File: src/rtl/dff_bank_arbiter_pkg.sv
// rtl/dff_bank_arbiter_pkg.sv - shared state encodings and default sizes for the bank arbiter
package dff_bank_arbiter_pkg;

  typedef enum logic [1:0] {
    S_IDLE  = 2'd0,
    S_OWNED = 2'd1,
    S_GAP   = 2'd2
  } state_e;

  localparam int DEF_N        = 4;
  localparam int DEF_W        = 8;
  localparam int DEF_MAX_HOLD = 4;
  localparam int DEF_OW       = 2;

endpackage

File: src/rtl/dff_bank_arbiter_if.sv
// rtl/dff_bank_arbiter_if.sv - requester/bank bus between requester logic and the arbiter
interface dff_bank_arbiter_if #(
  parameter int N  = 4,
  parameter int W  = 8,
  parameter int OW = 2
);

  logic [N-1:0]   inReq;
  logic [N*W-1:0] inData;
  logic [N-1:0]   outGnt;
  logic [OW-1:0]  outOwner;
  logic [W-1:0]   outQ;
  logic           outValid;

  modport master (
    output inReq, inData,
    input  outGnt, outOwner, outQ, outValid
  );

  modport slave (
    input  inReq, inData,
    output outGnt, outOwner, outQ, outValid
  );

endinterface

File: src/rtl/dff_bank_arbiter_rr_pick.sv
// rtl/dff_bank_arbiter_rr_pick.sv - combinational round-robin picker, first set request at or after ptr
module rr_pick #(
  parameter int N  = 4,
  parameter int OW = 2
) (
  input  logic [N-1:0]  req_i,
  input  logic [OW-1:0] ptr_i,
  output logic          found_o,
  output logic [OW-1:0] idx_o
);

  logic [OW-1:0] cand;

  // Scan from farthest to nearest so the candidate closest to ptr is written last and wins.
  always_comb begin
    found_o = 1'b0;
    idx_o   = '0;
    cand    = '0;
    for (int k = N - 1; k >= 0; k--) begin
      cand = OW'((int'(ptr_i) + k) % N);
      if (req_i[cand]) begin
        found_o = 1'b1;
        idx_o   = cand;
      end
    end
  end

endmodule

File: src/rtl/dff_bank_arbiter.sv
// rtl/dff_bank_arbiter.sv - round-robin owner sequencing and capture into one shared W-bit bank
module dff_bank_arbiter
  import dff_bank_arbiter_pkg::*;
#(
  parameter int N        = DEF_N,
  parameter int W        = DEF_W,
  parameter int MAX_HOLD = DEF_MAX_HOLD,
  parameter int OW       = DEF_OW
) (
  input logic              inClk,
  input logic              inRst,
  dff_bank_arbiter_if.slave bus
);

  localparam int HW = (MAX_HOLD > 1) ? $clog2(MAX_HOLD) : 1;
  localparam logic [HW-1:0] HOLD_LAST = (MAX_HOLD > 0) ? HW'(MAX_HOLD - 1) : '0;

  state_e        state_q, state_d;
  logic [OW-1:0] ptr_q, ptr_d;
  logic [HW-1:0] hold_q, hold_d;
  logic [N-1:0]  gnt_q, gnt_d;
  logic [OW-1:0] owner_q, owner_d;
  logic [W-1:0]  q_q, q_d;
  logic          valid_q, valid_d;

  logic          pick_found;
  logic [OW-1:0] pick_idx;
  logic          owner_req;
  logic          others_req;

  rr_pick #(.N(N), .OW(OW)) u_pick (
    .req_i   (bus.inReq),
    .ptr_i   (ptr_q),
    .found_o (pick_found),
    .idx_o   (pick_idx)
  );

  assign owner_req  = bus.inReq[owner_q];
  assign others_req = |(bus.inReq & ~gnt_q);

  // Next-state: arbitration in idle, capture and release decisions while owned, one dead gap cycle.
  always_comb begin
    state_d = state_q;
    ptr_d   = ptr_q;
    hold_d  = hold_q;
    gnt_d   = gnt_q;
    owner_d = owner_q;
    q_d     = q_q;
    valid_d = 1'b0;
    case (state_q)
      S_IDLE: begin
        gnt_d = '0;
        if (pick_found) begin
          state_d = S_OWNED;
          owner_d = pick_idx;
          gnt_d   = N'(1) << pick_idx;
          hold_d  = '0;
        end
      end
      S_OWNED: begin
        if (owner_req) begin
          q_d     = bus.inData[int'(owner_q) * W +: W];
          valid_d = 1'b1;
          if ((MAX_HOLD != 0) && (hold_q == HOLD_LAST) && others_req) begin
            // Hold budget used up with a competitor waiting: last capture, then hand over.
            state_d = S_GAP;
            gnt_d   = '0;
            ptr_d   = (owner_q == OW'(N - 1)) ? '0 : owner_q + OW'(1);
          end else if (hold_q != HOLD_LAST) begin
            hold_d = hold_q + HW'(1);
          end
        end else begin
          state_d = S_GAP;
          gnt_d   = '0;
          ptr_d   = (owner_q == OW'(N - 1)) ? '0 : owner_q + OW'(1);
        end
      end
      S_GAP: begin
        gnt_d   = '0;
        state_d = S_IDLE;
      end
      default: begin
        gnt_d   = '0;
        state_d = S_IDLE;
      end
    endcase
  end

  // State and bank registers; reset wins over any capture or grant on the same edge.
  always_ff @(posedge inClk) begin
    if (inRst) begin
      state_q <= S_IDLE;
      ptr_q   <= '0;
      hold_q  <= '0;
      gnt_q   <= '0;
      owner_q <= '0;
      q_q     <= '0;
      valid_q <= 1'b0;
    end else begin
      state_q <= state_d;
      ptr_q   <= ptr_d;
      hold_q  <= hold_d;
      gnt_q   <= gnt_d;
      owner_q <= owner_d;
      q_q     <= q_d;
      valid_q <= valid_d;
    end
  end

  assign bus.outGnt   = gnt_q;
  assign bus.outOwner = owner_q;
  assign bus.outQ     = q_q;
  assign bus.outValid = valid_q;

endmodule

File: src/flat_wrapper.sv
// flat-port wrapper written by rule: the top's interface ports become plain ports
module dff_bank_arbiter_flat import dff_bank_arbiter_pkg::*;
#(
  parameter int N        = DEF_N,
  parameter int W        = DEF_W,
  parameter int MAX_HOLD = DEF_MAX_HOLD,
  parameter int OW       = DEF_OW
)
  (inClk, inRst, bus_inReq, bus_inData, bus_outGnt, bus_outOwner, bus_outQ, bus_outValid);
  dff_bank_arbiter_if #(.N(N), .W(W), .OW(OW)) bus_i ();
  input logic inClk;
  input logic inRst;
  input wire logic [$bits(bus_i.inReq)-1:0] bus_inReq;
  input wire logic [$bits(bus_i.inData)-1:0] bus_inData;
  output wire logic [$bits(bus_i.outGnt)-1:0] bus_outGnt;
  output wire logic [$bits(bus_i.outOwner)-1:0] bus_outOwner;
  output wire logic [$bits(bus_i.outQ)-1:0] bus_outQ;
  output wire logic [$bits(bus_i.outValid)-1:0] bus_outValid;
  assign bus_i.inReq = bus_inReq;
  assign bus_i.inData = bus_inData;
  assign bus_outGnt = bus_i.outGnt;
  assign bus_outOwner = bus_i.outOwner;
  assign bus_outQ = bus_i.outQ;
  assign bus_outValid = bus_i.outValid;
  dff_bank_arbiter #(.N(N), .W(W), .MAX_HOLD(MAX_HOLD), .OW(OW)) u_core (.inClk(inClk), .inRst(inRst), .bus(bus_i));
endmodule
File: config.mk
export PLATFORM = ihp-sg13g2
export DESIGN_NAME = dff_bank_arbiter_flat
export DESIGN_NICKNAME = d
export VERILOG_FILES = /design/src/rtl/dff_bank_arbiter_pkg.sv /design/src/rtl/dff_bank_arbiter_if.sv /design/src/rtl/dff_bank_arbiter_rr_pick.sv /design/src/rtl/dff_bank_arbiter.sv /design/src/flat_wrapper.sv
export SDC_FILE = /design/constraint.sdc
export NUM_CORES = 1
export LEC_CHECK = 0
export BUFFER_PORTS_ARGS = -buffer_cell sg13g2_buf_2
export CAP_MARGIN = 20
export CORE_AREA = 24 24 145 100
export DETAILED_ROUTE_END_ITERATION = 8
export DIE_AREA = 0 0 169 124
export SLEW_MARGIN = 10
export SYNTH_ARGS = -nofsm -noshare
export SYNTH_HDL_FRONTEND = slang
export SYNTH_SLANG_ARGS = --single-unit
File: constraint.sdc
create_clock -name inClk -period 2.25 [get_ports inClk]
set_input_delay 0.225 -clock inClk [delete_from_list [all_inputs] [get_ports inClk]]
set_output_delay 0.225 -clock inClk [all_outputs]
set_load 0.05 [all_outputs]
# Word-level counts from Yosys, hierarchy flattened
# Cells that the tools add are included.
totals:
  out_inout_bits: 15
  inputBits: 38
  reg_bits: 21
  word_cells: 77
op_classes:
  n_bitwise: 3
  n_addsub: 5
  shift: 2
  eq_ne: 10
  n_lt_le_gt_ge: 5
  reduce_logical: 10
  n_mux: 35
op_table:
  columns: ["operator", "count"]
  rows:
  - ["32-bit by 6-bit indexed part select with 8-bit output", 1]
  - ["2-bit 2-to-1 mux", 14]
  - ["2-bit by 3-bit less-than comparator with 1-bit output (second input constant)", 5]
  - ["4-bit 2-to-1 mux", 3]
  - ["1-bit binary-select mux with 2-bit select", 5]
  - ["1-bit 2-to-1 mux", 10]
  - ["2-bit one-hot mux with 2 select lines", 2]
  - ["4-bit one-hot mux with 2 select lines", 1]
  - ["2-bit AND reduction", 4]
  - ["2-bit by 1-bit adder with 2-bit output (second input constant)", 3]
  - ["2-bit by 1-bit != test with 1-bit output (second input constant)", 3]
  - ["2-bit != test (second input constant)", 3]
  - ["5-bit AND reduction", 1]
  - ["2-bit adder (second input constant)", 2]
  - ["4-bit AND", 1]
  - ["2-bit == test (second input constant)", 2]
  - ["4-bit NOT", 1]
  - ["4-bit OR reduction", 1]
  - ["1-bit by 2-bit << shifter with 4-bit output (first input constant)", 1]
  - ["3-bit != test (second input constant)", 1]
  - ["2-bit by 1-bit == test with 1-bit output (second input constant)", 1]
  - ["2-bit logical NOT", 1]
  - ["2-bit nonzero test", 1]
  - ["2-bit OR reduction", 1]
  - ["2 further kinds", 2]

# Depth between registers and ports, before layout
# Gate-level depths: netlist of the first run.
depth:
  word_depth: 10
  ltp_mapped: 6
  mapped_depth_nobuf: 5

# Cells and area by module
# From an unflattened synthesis of the first run, not the netlist that was laid out.
hier_totals:
  cells_unflattened: 122
  hier_area_um2: 2191.7
modules_own_cells:
  columns: ["mod", "n_inst", "area_per_inst_um2", "cells_each"]
  rows:
  - ["dff_bank_arbiter", 1, 2061.1, 110]
  - ["rr_pick", 1, 130.6, 12]

# Worst setup path after synthesis of the first run
# OpenSTA, ideal clock, no wires.
synth_timing:
  kind: "register to register"
  startpoint: "register u_core.owner_q[1] (netlist: u_core.bus.outOwner[1])"
  endpoint: "register u_core.hold_q[0]"
  path_slack_ns: 1.154
  n_path_buf: 1
  path_stages_with_launch: 7
  arrival_time_ns: 0.970
  period_less_slack_ns: 1.096
  t_required_ns: 2.124
  path_cell_list: "dfrbpq_1 mux2_1 nand3_1 and2_1 buf_2 o21ai_1 a21oi_1"
synth_via:
  elab_chain_len: 4
synth_lines:
  columns: ["element", "line_no", "rtl"]
  rows:
  - ["start, declared", "dff_bank_arbiter.sv:22", "logic [OW-1:0] owner_q, owner_d;"]
  - ["start signal, assigned", "dff_bank_arbiter.sv:104", "owner_q <= owner_d;"]
  - ["1-bit binary-select mux with 2-bit select", "dff_bank_arbiter.sv:38", "assign owner_req = bus.inReq[owner_q];"]
  - ["1-bit 2-to-1 mux (not written as such)", "dff_bank_arbiter.sv:38", null]
  - ["2-bit by 1-bit != test with 1-bit output (no line)", null, null]
  - ["5-bit AND reduction (no line)", null, null]
  - ["end signal, assigned", "dff_bank_arbiter.sv:102", "hold_q <= hold_d;"]
  - ["end, declared", "dff_bank_arbiter.sv:20", "logic [HW-1:0] hold_q, hold_d;"]
# No other way between the ends. The select of a mux whose other input is x is not followed.
# A chain may end at the register's enable or synchronous reset.

# Final worst setup path of the first run
layout_timing:
  startpoint: "register u_core.owner_q[1] (netlist: u_core.bus.outOwner[1])"
  endpoint: "register u_core.q_q[2] (netlist: u_core.bus.outQ[2])"
layout_via:
  elab_chain_len: 3
  word_cells_on_any_way: 4
  cone_classes: "shift (1); mux (2); reduce/logical (1)"
layout_lines:
  columns: ["element", "line_no", "rtl"]
  rows:
  - ["branches (longest 3 deep; another with 32-bit by 6-bit indexed part select with 8-bit output)", null, null]
  - ["end signal, assigned", "dff_bank_arbiter.sv:105", "q_q <= q_d;"]
  - ["end, declared", "dff_bank_arbiter.sv:23", "logic [W-1:0] q_q, q_d;"]
# Several ways; the timed one is not identified. The select of a mux whose other input is x is not followed.

==> flow_summary.json, run 1 <==
{
  "endpoint_kind": "register",
  "powerDensity_nw_per_um2": 365,
  "cts_hold_buffers": 0,
  "antennaDiodeCount": 0,
  "grt_max_degree": 8,
  "rsz0062_at_grt": "false",
  "post_cts_resized": 0,
  "whs_ps": 185,
  "die_h_microns": 124,
  "cts_root_buf": "buf_4",
  "ys_top_cells_by_area": "dfrbpq_1 46%, mux4_1 14%, a21oi_1 6.5%",
  "yosysWarningCount": 1,
  "drv_fanout": 0,
  "cts_made_buffers": 5,
  "required_ps": 2310,
  "max_slew.worst_pin.slew_ps": 361,
  "fin_tns_setup_ps": 0,
  "cp.arrival_ps": 1390,
  "post-synth-top-area-cell": "dfrbpq_1",
  "syn2layout_area_growth_pct": 32.6,
  "critPathMaxFanout": 7,
  "cp_slowest_cell": "dfrbpq_1",
  "ys_seq_elements": 21,
  "drv_cap": 0,
  "synth_top_area_share_pct": 45.8,
  "synth_cells": 132,
  "yosysMostFrequentCell": "dfrbpq_1",
  "clk_pin_slew_ps": 40,
  "dpl.hpwl_mm": 4.76,
  "finalNetCount": 253,
  "ant_nets": 0,
  "drc": 0,
  "dieWidth_microns": 169,
  "clk_path_buf_depth": 2,
  "viasPerCell": 5.20,
  "synth_common_cells": "21 x dfrbpq_1, 19 x nand2_1, 16 x a21oi_1, 9 x nand2b_1",
  "status": "finished clean",
  "dr.pass1.iters": 6,
  "avgSynthCellArea_sq_um": 17.0,
  "grt_pass1_vias": 1256,
  "start_util_pct": 25.8,
  "worst-setup-path-type": "reg -> reg",
  "place_area_sq_um": 2890,
  "fin_area_sq_um": 2980,
  "first_iter_violations": 68,
  "critPathMostFrequentCell": "buf_1",
  "slowest_delay_ps": 220,
  "vias": 1124,
  "clk_latency_ps": 190,
  "max_slew_margin_pct": 85.6,
  "drive_above_1_share_pct": 26.4,
  "gp_congestion": 0.547,
  "ys.flop_type": "dfrbpq_1",
  "antenna_found_initial": 0,
  "min_period_ps": 1330,
  "final_util_pct": 34.3,
  "yosysUniqueCellTypes": 25,
  "tritoncts": "done",
  "critPathBufInv": 2,
  "critical-path-top-delay-family": "buffers and inverters",
  "cp-start-kind": "register",
  "coreArea_sq_um": 8690,
  "dieArea_sq_um": 21000,
  "cts_setup_buffers": 0,
  "setup_violations": 0,
  "h-tree-depth": 2,
  "taps": 0,
  "cp_cell_sequence": "buf_1 > mux2_1 > nand3_1 > and2_1 > buf_1 > nand2_1 > a21oi_1",
  "fmax_mhz": 752,
  "wire_per_inst_microns": 26.1,
  "min_period_over_period_pct": 59.1,
  "synth-seq-area-share_pct": 45.8,
  "total_power_mw": 1.08,
  "hold_viol": 0,
  "p_leak_nw": 367,
  "portBuffers": 52,
  "grt_usage_pct": 3.70,
  "hp-class": "in -> reg",
  "overflow": 0,
  "skew_ps": 3.45,
  "grt_first_pass_wirelength_mm": 8.45,
  "wl_mm": 5.63,
  "synth_area_sq_um": 2240,
  "ir_drop_mv": 4.46,
  "ios": 53,
  "slew_violations": 0,
  "row_count": 19,
  "clock-sinks": 21
}
[power breakdown]
group | internal (mW) | total [mW] | switching, mW
logic | 0.137 | 0.314 | 0.177
registers | 0.574 | 0.599 | 0.0258
clock network | 0.0858 | 0.171 | 0.0849
[state kept, by name, summed over array words and instances, names as in the netlist]
signal	flops
u_core.state_q	2
u_core.ptr_q	2
u_core.bus.outQ	8
u_core.bus.outValid	1
u_core.hold_q	2
u_core.bus.outOwner	2
u_core.bus.outGnt	4
[final cells by class]
| cell class | count | area (sq um) |
|---|---|---|
| clock buffer | 5 | 72.6 |
| clock inverter | 3 | 16.3 |
| fill | 582 | 5710 |
| inverter | 8 | 43.5 |
| multi-input combinational | 97 | 1120 |
| sequential | 21 | 1030 |
| tie | 21 | 152 |
| timing repair buffer | 61 | 537 |
[cell families after synthesis]
logic type,after synthesis,synth area share [%]
compound gates,29,12.5
mux,10,15.2
simple gates,57,21.7
other cells,1,0.323
flops,21,45.8
buf+inv,13,3.72
xor+xnor,1,0.647
[per-stage QoR]
step / std cells / worst slack, ps
floorplan: 152 / 1150
global placement: 208 / 1020
detailed placement: 208 / 960
CTS: 216 / 914
global route: 216 / 787
finish: 216 / 920
[cells in the final DEF, fill, tap and decap left out]
cell	netlist	final
a22oi_1	2	2
nand4_1	1	1
nor4_1	1	1
a221oi_1	2	2
mux4_1	8	8
dfrbpq_1	21	21
and2_1	2	2
nor2_1	8	8
buf_1	3	9
nand2_1	19	19
a21oi_1	16	16
buf_2	2	52
nand3_1	3	3
xor2_1	1	1
tiehi	1	21
nand2b_1	9	9
nor2b_1	7	7
nand3b_1	2	2
a21o_1	1	1
o21ai_1	8	8
inv_1	8	11
mux2_1	2	2
buf_4	0	5
or4_1	1	1
nor3_1	3	3
or3_1	1	1
[worst register-to-register path: stages (launching register included)]
cell and delay [ps]:
dfrbpq_1 220, buf_1 190, mux2_1 220, nand3_1 70, and2_1 160, buf_1 180, nand2_1 90, a21oi_1 80
[layer usage]
metal	vias to the layer above	global-route usage (%)	share of wire (%)	wire, microns
Metal1	634	-	-	-
Metal2	482	8.59	53	3010
Metal4	0	0	0.51	29
Metal3	8	6.41	46	2600
Metal5	-	0	0	0
[worst paths after layout]
check	start	endpoint	slack [ps]	depth (start not counted)
worst min register to register	u_core.bus.outQ[7]$_SDFFE_PP0P_	u_core.bus.outQ[7]$_SDFFE_PP0P_	300	2
worst max register to register	u_core.bus.outOwner[1]$_SDFFE_PP0P_	u_core.bus.outQ[2]$_SDFFE_PP0P_	920	7
worst min-delay path	inRst	u_core.bus.outQ[1]$_SDFFE_PP0P_	190	2
worst max-delay path	u_core.bus.outOwner[1]$_SDFFE_PP0P_	u_core.bus.outQ[2]$_SDFFE_PP0P_	920	7
Power figures use the tool's default switching activity.
==> inputs of run 2 (changes only) <==
Clock period 2.25 ns to 1.4 ns, I/O delays scaled along.
==> flow_summary.json, run 2 (synthesis results as in run 1) <==
{
  "wl_mm": 5.39,
  "clock-sinks": 21,
  "viasPerCell": 5.18,
  "dr.pass1.iters": 4,
  "whs_ps": 118,
  "wire_per_inst_microns": 25.1,
  "status": "finished clean",
  "hold_viol": 0,
  "reg2reg_slack_ps": 280,
  "powerDensity_nw_per_um2": 586,
  "first_iter_violations": 46,
  "slew_violations": 0,
  "cp-start-kind": "register",
  "hold_start": "inRst",
  "grt_first_pass_wirelength_mm": 8.32,
  "cts_setup_buffers": 0,
  "antenna_found_initial": 0,
  "taps": 0,
  "drc": 0,
  "p_sw_uw": 460,
  "clk_pin_slew_ps": 40,
  "h-tree-depth": 2,
  "clkPwrFrac_pct": 15.9,
  "cts_hold_buffers": 0,
  "max_slew_margin_pct": 85.5,
  "min_period_over_period_pct": 80.3,
  "ir_drop_mv": 4.83,
  "cts_made_buffers": 5,
  "mostFrequentLayoutCell": "buf_2",
  "hold_depth": 2,
  "min_period_ps": 1120,
  "syn2layout_area_growth_pct": 32.3,
  "intPower_mw": 1.28,
  "gp_congestion": 0.550,
  "swShare_pct": 26.4,
  "row_count": 19,
  "ant_nets": 0,
  "ios": 53,
  "cts_root_buf": "buf_4",
  "drv_fanout": 0,
  "critPathMaxFanout": 6,
  "start_util_pct": 25.8,
  "drive_above_1_share_pct": 26.5,
  "endpoint_kind": "register",
  "seqPwrFrac_pct": 55.4,
  "clk_path_buf_depth": 2,
  "cp.arrival_ps": 1180,
  "fin_tns_setup_ps": 0,
  "worst-setup-path-type": "reg -> reg",
  "drv_cap": 0,
  "die_h_microns": 124,
  "crit_start": "u_core.bus.outOwner[1]$_SDFFE_PP0P_",
  "largest_reg_flops": 8,
  "dieWidth_microns": 169,
  "reg2reg_depth": 5,
  "setup_violations": 0,
  "reg2reg_to": "u_core.bus.outGnt[3]$_SDFFE_PP0P_",
  "finalNetCount": 252,
  "required_ps": 1460,
  "comb_power_share_pct": 28.7,
  "tritoncts": "done",
  "coreArea_sq_um": 8690,
  "grt_pass1_vias": 1243,
  "skew_ps": 5.69,
  "final_cell_mix": "52 x buf_2, 21 x dfrbpq_1, 21 x tiehi",
  "grt_usage_pct": 3.56,
  "grt_max_degree": 9,
  "post_cts_resized": 0,
  "hp-class": "in -> reg",
  "p_leak_nw": 367,
  "antennaDiodeCount": 0,
  "clk_latency_ps": 190,
  "overflow": 0,
  "dieArea_sq_um": 21000,
  "reg2reg_from": "u_core.bus.outOwner[1]$_SDFFE_PP0P_",
  "dpl.hpwl_mm": 4.58,
  "min_to": "u_core.bus.outOwner[1]$_SDFFE_PP0P_",
  "fmax_mhz": 889,
  "rsz0062_at_grt": "false",
  "vias": 1114,
  "max_slew.worst_pin.slew_ps": 363,
  "portBuffers": 52
}
[run 2: changes by cell type in the layout (fill, tap and decap cells not counted), sizes merged]
cell  before  now
buf       66   65
[run 2: how the worst max path moves through the flow]
| stage | slack (ps) | to | cells after the start |
|---|---|---|---|
| 6_report | 280 | u_core.bus.outGnt[3]$_SDFFE_PP0P_ | 5 |
| 5_1_grt | 150 | u_core.bus.outGnt[2]$_SDFFE_PP0P_ | 5 |
| 2_1_floorplan | 300 | u_core.hold_q[0]$_SDFFE_PP0P_ | 6 |
| 3_3_place_gp | 290 | u_core.bus.outGnt[0]$_SDFFE_PP0P_ | 6 |
| 3_5_place_dp | 270 | u_core.bus.outGnt[1]$_SDFFE_PP0P_ | 5 |
| 4_1_cts | 260 | u_core.bus.outGnt[1]$_SDFFE_PP0P_ | 5 |
[run 2: cell type report]
class                   count  area (sq um)
clock buffers               5          72.6
inverters                   8          43.5
fillers                   582          5720
multi-input cells          97          1120
repair buffers             60           530
tie cells                  21           152
flip-flops and latches     21          1030
clock inverters             3          16.3
[run 2: metrics by stage]
step | util (%) | instances | setup slack [ps] | total power [mW] | area (sq um)
2_1_floorplan | - | 152 | 304 | 1.33 | 2390
3_3_place_gp | 33.1 | 207 | 290 | 1.48 | 2880
3_5_place_dp | 33.1 | 207 | 273 | 1.48 | 2880
4_1_cts | 34.2 | 215 | 258 | 1.76 | 2970
5_1_grt | 34.2 | 215 | 147 | 1.84 | 2970
6_report | 34.2 | 215 | 276 | 1.74 | 2970
[run 2: power by group through the flow]
stage	combinational, mW	clock (mW)	sequential (mW)
after floorplan	0.274	0	1.05
after global placement	0.503	0	0.976
after detailed placement	0.504	0	0.977
after CTS	0.506	0.288	0.966
after global routing	0.548	0.315	0.972
final	0.499	0.277	0.964
[run 2: worst max-delay path: stages, from the launching register on]
cell	delay, ps
dfrbpq_1	230
mux2_1	170
nand3_1	100
and2_1	160
or3_1	220
o21ai_1	110
[run 2: metal layers]
metal	wire length, microns	vias up	share of wire, %	global-route usage [%]
Metal5	0	-	0	0
Metal4	5	0	0.093	0
Metal3	2550	2	47	6.29
Metal2	2830	474	53	8.12
Metal1	-	638	-	-
==> inputs of run 3 (changes only) <==
Clock period 1.4 ns to 1.1 ns, I/O delays scaled along.
==> flow_summary.json, run 3 (synthesis results as in run 1) <==
{
  "vias": 1201,
  "wire_per_inst_microns": 24.3,
  "worstSetupEndpoint": "u_core.ptr_q[1]$_SDFFE_PP0P_",
  "dp_cells": 213,
  "reg2reg_depth": 7,
  "cts_hold_buffers": 0,
  "clk_pin_slew_ps": 40,
  "powerDensity_nw_per_um2": 732,
  "min_period_ps": 1080,
  "mostFrequentLayoutCell": "buf_2",
  "taps": 0,
  "slew_violations": 0,
  "required_ps": 1180,
  "cp.arrival_ps": 1160,
  "syn2layout_area_growth_pct": 38.5,
  "reg2reg_from": "u_core.bus.outGnt[1]$_SDFFE_PP0P_",
  "row_count": 19,
  "antennaDiodeCount": 0,
  "worst-setup-path-type": "reg -> reg",
  "clk_path_buf_depth": 2,
  "ir_drop_mv": 5.96,
  "max_slew_margin_pct": 92.0,
  "dieArea_sq_um": 21000,
  "wl_metal2_mm": 2.72,
  "status": "finished clean",
  "largest_reg_flops": 8,
  "antenna_found_initial": 0,
  "crit_start": "u_core.bus.outGnt[1]$_SDFFE_PP0P_",
  "fmax_mhz": 926,
  "min_period_over_period_pct": 98.2,
  "portBuffers": 52,
  "drv_fanout": 0,
  "pre_cts_slack_ps": -29.7,
  "dieWidth_microns": 169,
  "dpl.hpwl_mm": 4.53,
  "final_cell_mix": "59 x buf_2, 21 x tiehi, 19 x nand2_1",
  "first_iter_violations": 108,
  "grt_pass1_vias": 1241,
  "rsz0062_at_grt": "true",
  "critPathMaxFanout": 4,
  "hp-class": "in -> reg",
  "reg2reg_to": "u_core.ptr_q[1]$_SDFFE_PP0P_",
  "cts_root_buf": "buf_4",
  "finalNetCount": 267,
  "coreArea_sq_um": 8690,
  "nFillCells": 586,
  "overflow": 0,
  "grt_first_pass_wirelength_mm": 8.27,
  "place_area_sq_um": 2930,
  "setup_violations": 0,
  "gp_congestion": 0.549,
  "layoutNonFillerInstCount": 230,
  "fin_tns_setup_ps": 0,
  "grt_max_degree": 9,
  "hold_viol": 0,
  "ant_nets": 0,
  "cts_made_buffers": 5,
  "fin_area_sq_um": 3110,
  "drc": 0,
  "wl_mm": 5.60,
  "drv_cap": 0,
  "grt_usage_pct": 3.58,
  "clk_latency_ps": 190,
  "tritoncts": "done",
  "drive_above_1_share_pct": 31.3,
  "reg2reg_slack_ps": 20,
  "metal4RoutedLength_microns": 140,
  "die_h_microns": 124,
  "viasPerCell": 5.22,
  "ios": 53,
  "finalWorstSetupSlack_ps": 20.2,
  "endpoint_kind": "register",
  "total_power_mw": 2.27,
  "h-tree-depth": 2,
  "dr.pass1.iters": 4,
  "cp-start-kind": "register",
  "start_util_pct": 25.8,
  "max_slew.worst_pin.slew_ps": 201,
  "p_leak_nw": 357,
  "wl_metal3_mm": 2.74,
  "skew_ps": 2.50,
  "clock-sinks": 21
}
run 3: cell count changes in the layout (fill, tap and decap cells not counted), moves of 2 or more:
cell	before	now
buf_1	8	16
buf_2	52	59
dfrbpq_1	21	17
dfrbpq_2	0	4
nor2b_1	7	5
nor2b_2	0	2
run 3: how the worst min path moves through the flow:
stage | startpoint | endpoint | cells past startpoint
finish | inRst | u_core.ptr_q[0]$_SDFFE_PP0P_ | 2
floorplan | inRst | u_core.bus.outGnt[1]$_SDFFE_PP0P_ | 3
CTS | inRst | u_core.ptr_q[0]$_SDFFE_PP0P_ | 2
detailed placement | u_core.bus.outQ[2]$_SDFFE_PP0P_ | u_core.bus.outQ[2]$_SDFFE_PP0P_ | 2
global route | inRst | u_core.ptr_q[0]$_SDFFE_PP0P_ | 2
global placement | u_core.bus.outQ[1]$_SDFFE_PP0P_ | u_core.bus.outQ[1]$_SDFFE_PP0P_ | 2
run 3: per-layer routing:
metal	up-vias	GRT usage [%]	part of all wire [%]
Metal1	663	-	-
Metal4	0	0	2.5
Metal2	504	7.83	49
Metal3	34	6.61	49
Metal5	-	0	0
run 3: area by class of cell:
cell class / instances / area [sq um] / share of cell area [%]
multi-input combinational: 97 / 1140 / 36.5
sequential: 21 / 1040 / 33.3
timing repair buffer: 75 / 651 / 21.0
tie: 21 / 152 / 4.90
clock buffer: 5 / 72.6 / 2.34
inverter: 8 / 43.5 / 1.40
clock inverter: 3 / 16.3 / 0.525
run 3: critical path, stage by stage, from the launching register on:
cell and delay [ps]:
dfrbpq_2 200, nand2b_1 70, nand4_1 130, buf_2 110, a221oi_1 160, buf_2 150
nor2b_1 110, nor3_1 50
run 3: per-stage QoR:
step	util, %	hold WS, ps
6_report	35.8	100
3_5_place_dp	33.7	286
5_1_grt	35.8	86.3
2_1_floorplan	-	260
3_3_place_gp	33.7	283
4_1_cts	34.8	96.2
run 3: power by group:
part / switching (mW) / total (mW) / internal (mW)
sequential: 0.0535 / 1.23 / 1.18
clock: 0.177 / 0.353 / 0.176
combinational: 0.369 / 0.690 / 0.321
total: 0.600 / 2.27 / 1.67
run 3: repair_timing:
action | CTS | global route
endpoints found under the setup margin | 3 | 16
endpoints found under the hold margin | 0 | 0
setup buffers | 1 | 9
gates resized for setup | 0 | 11
pin swaps | 1 | 5
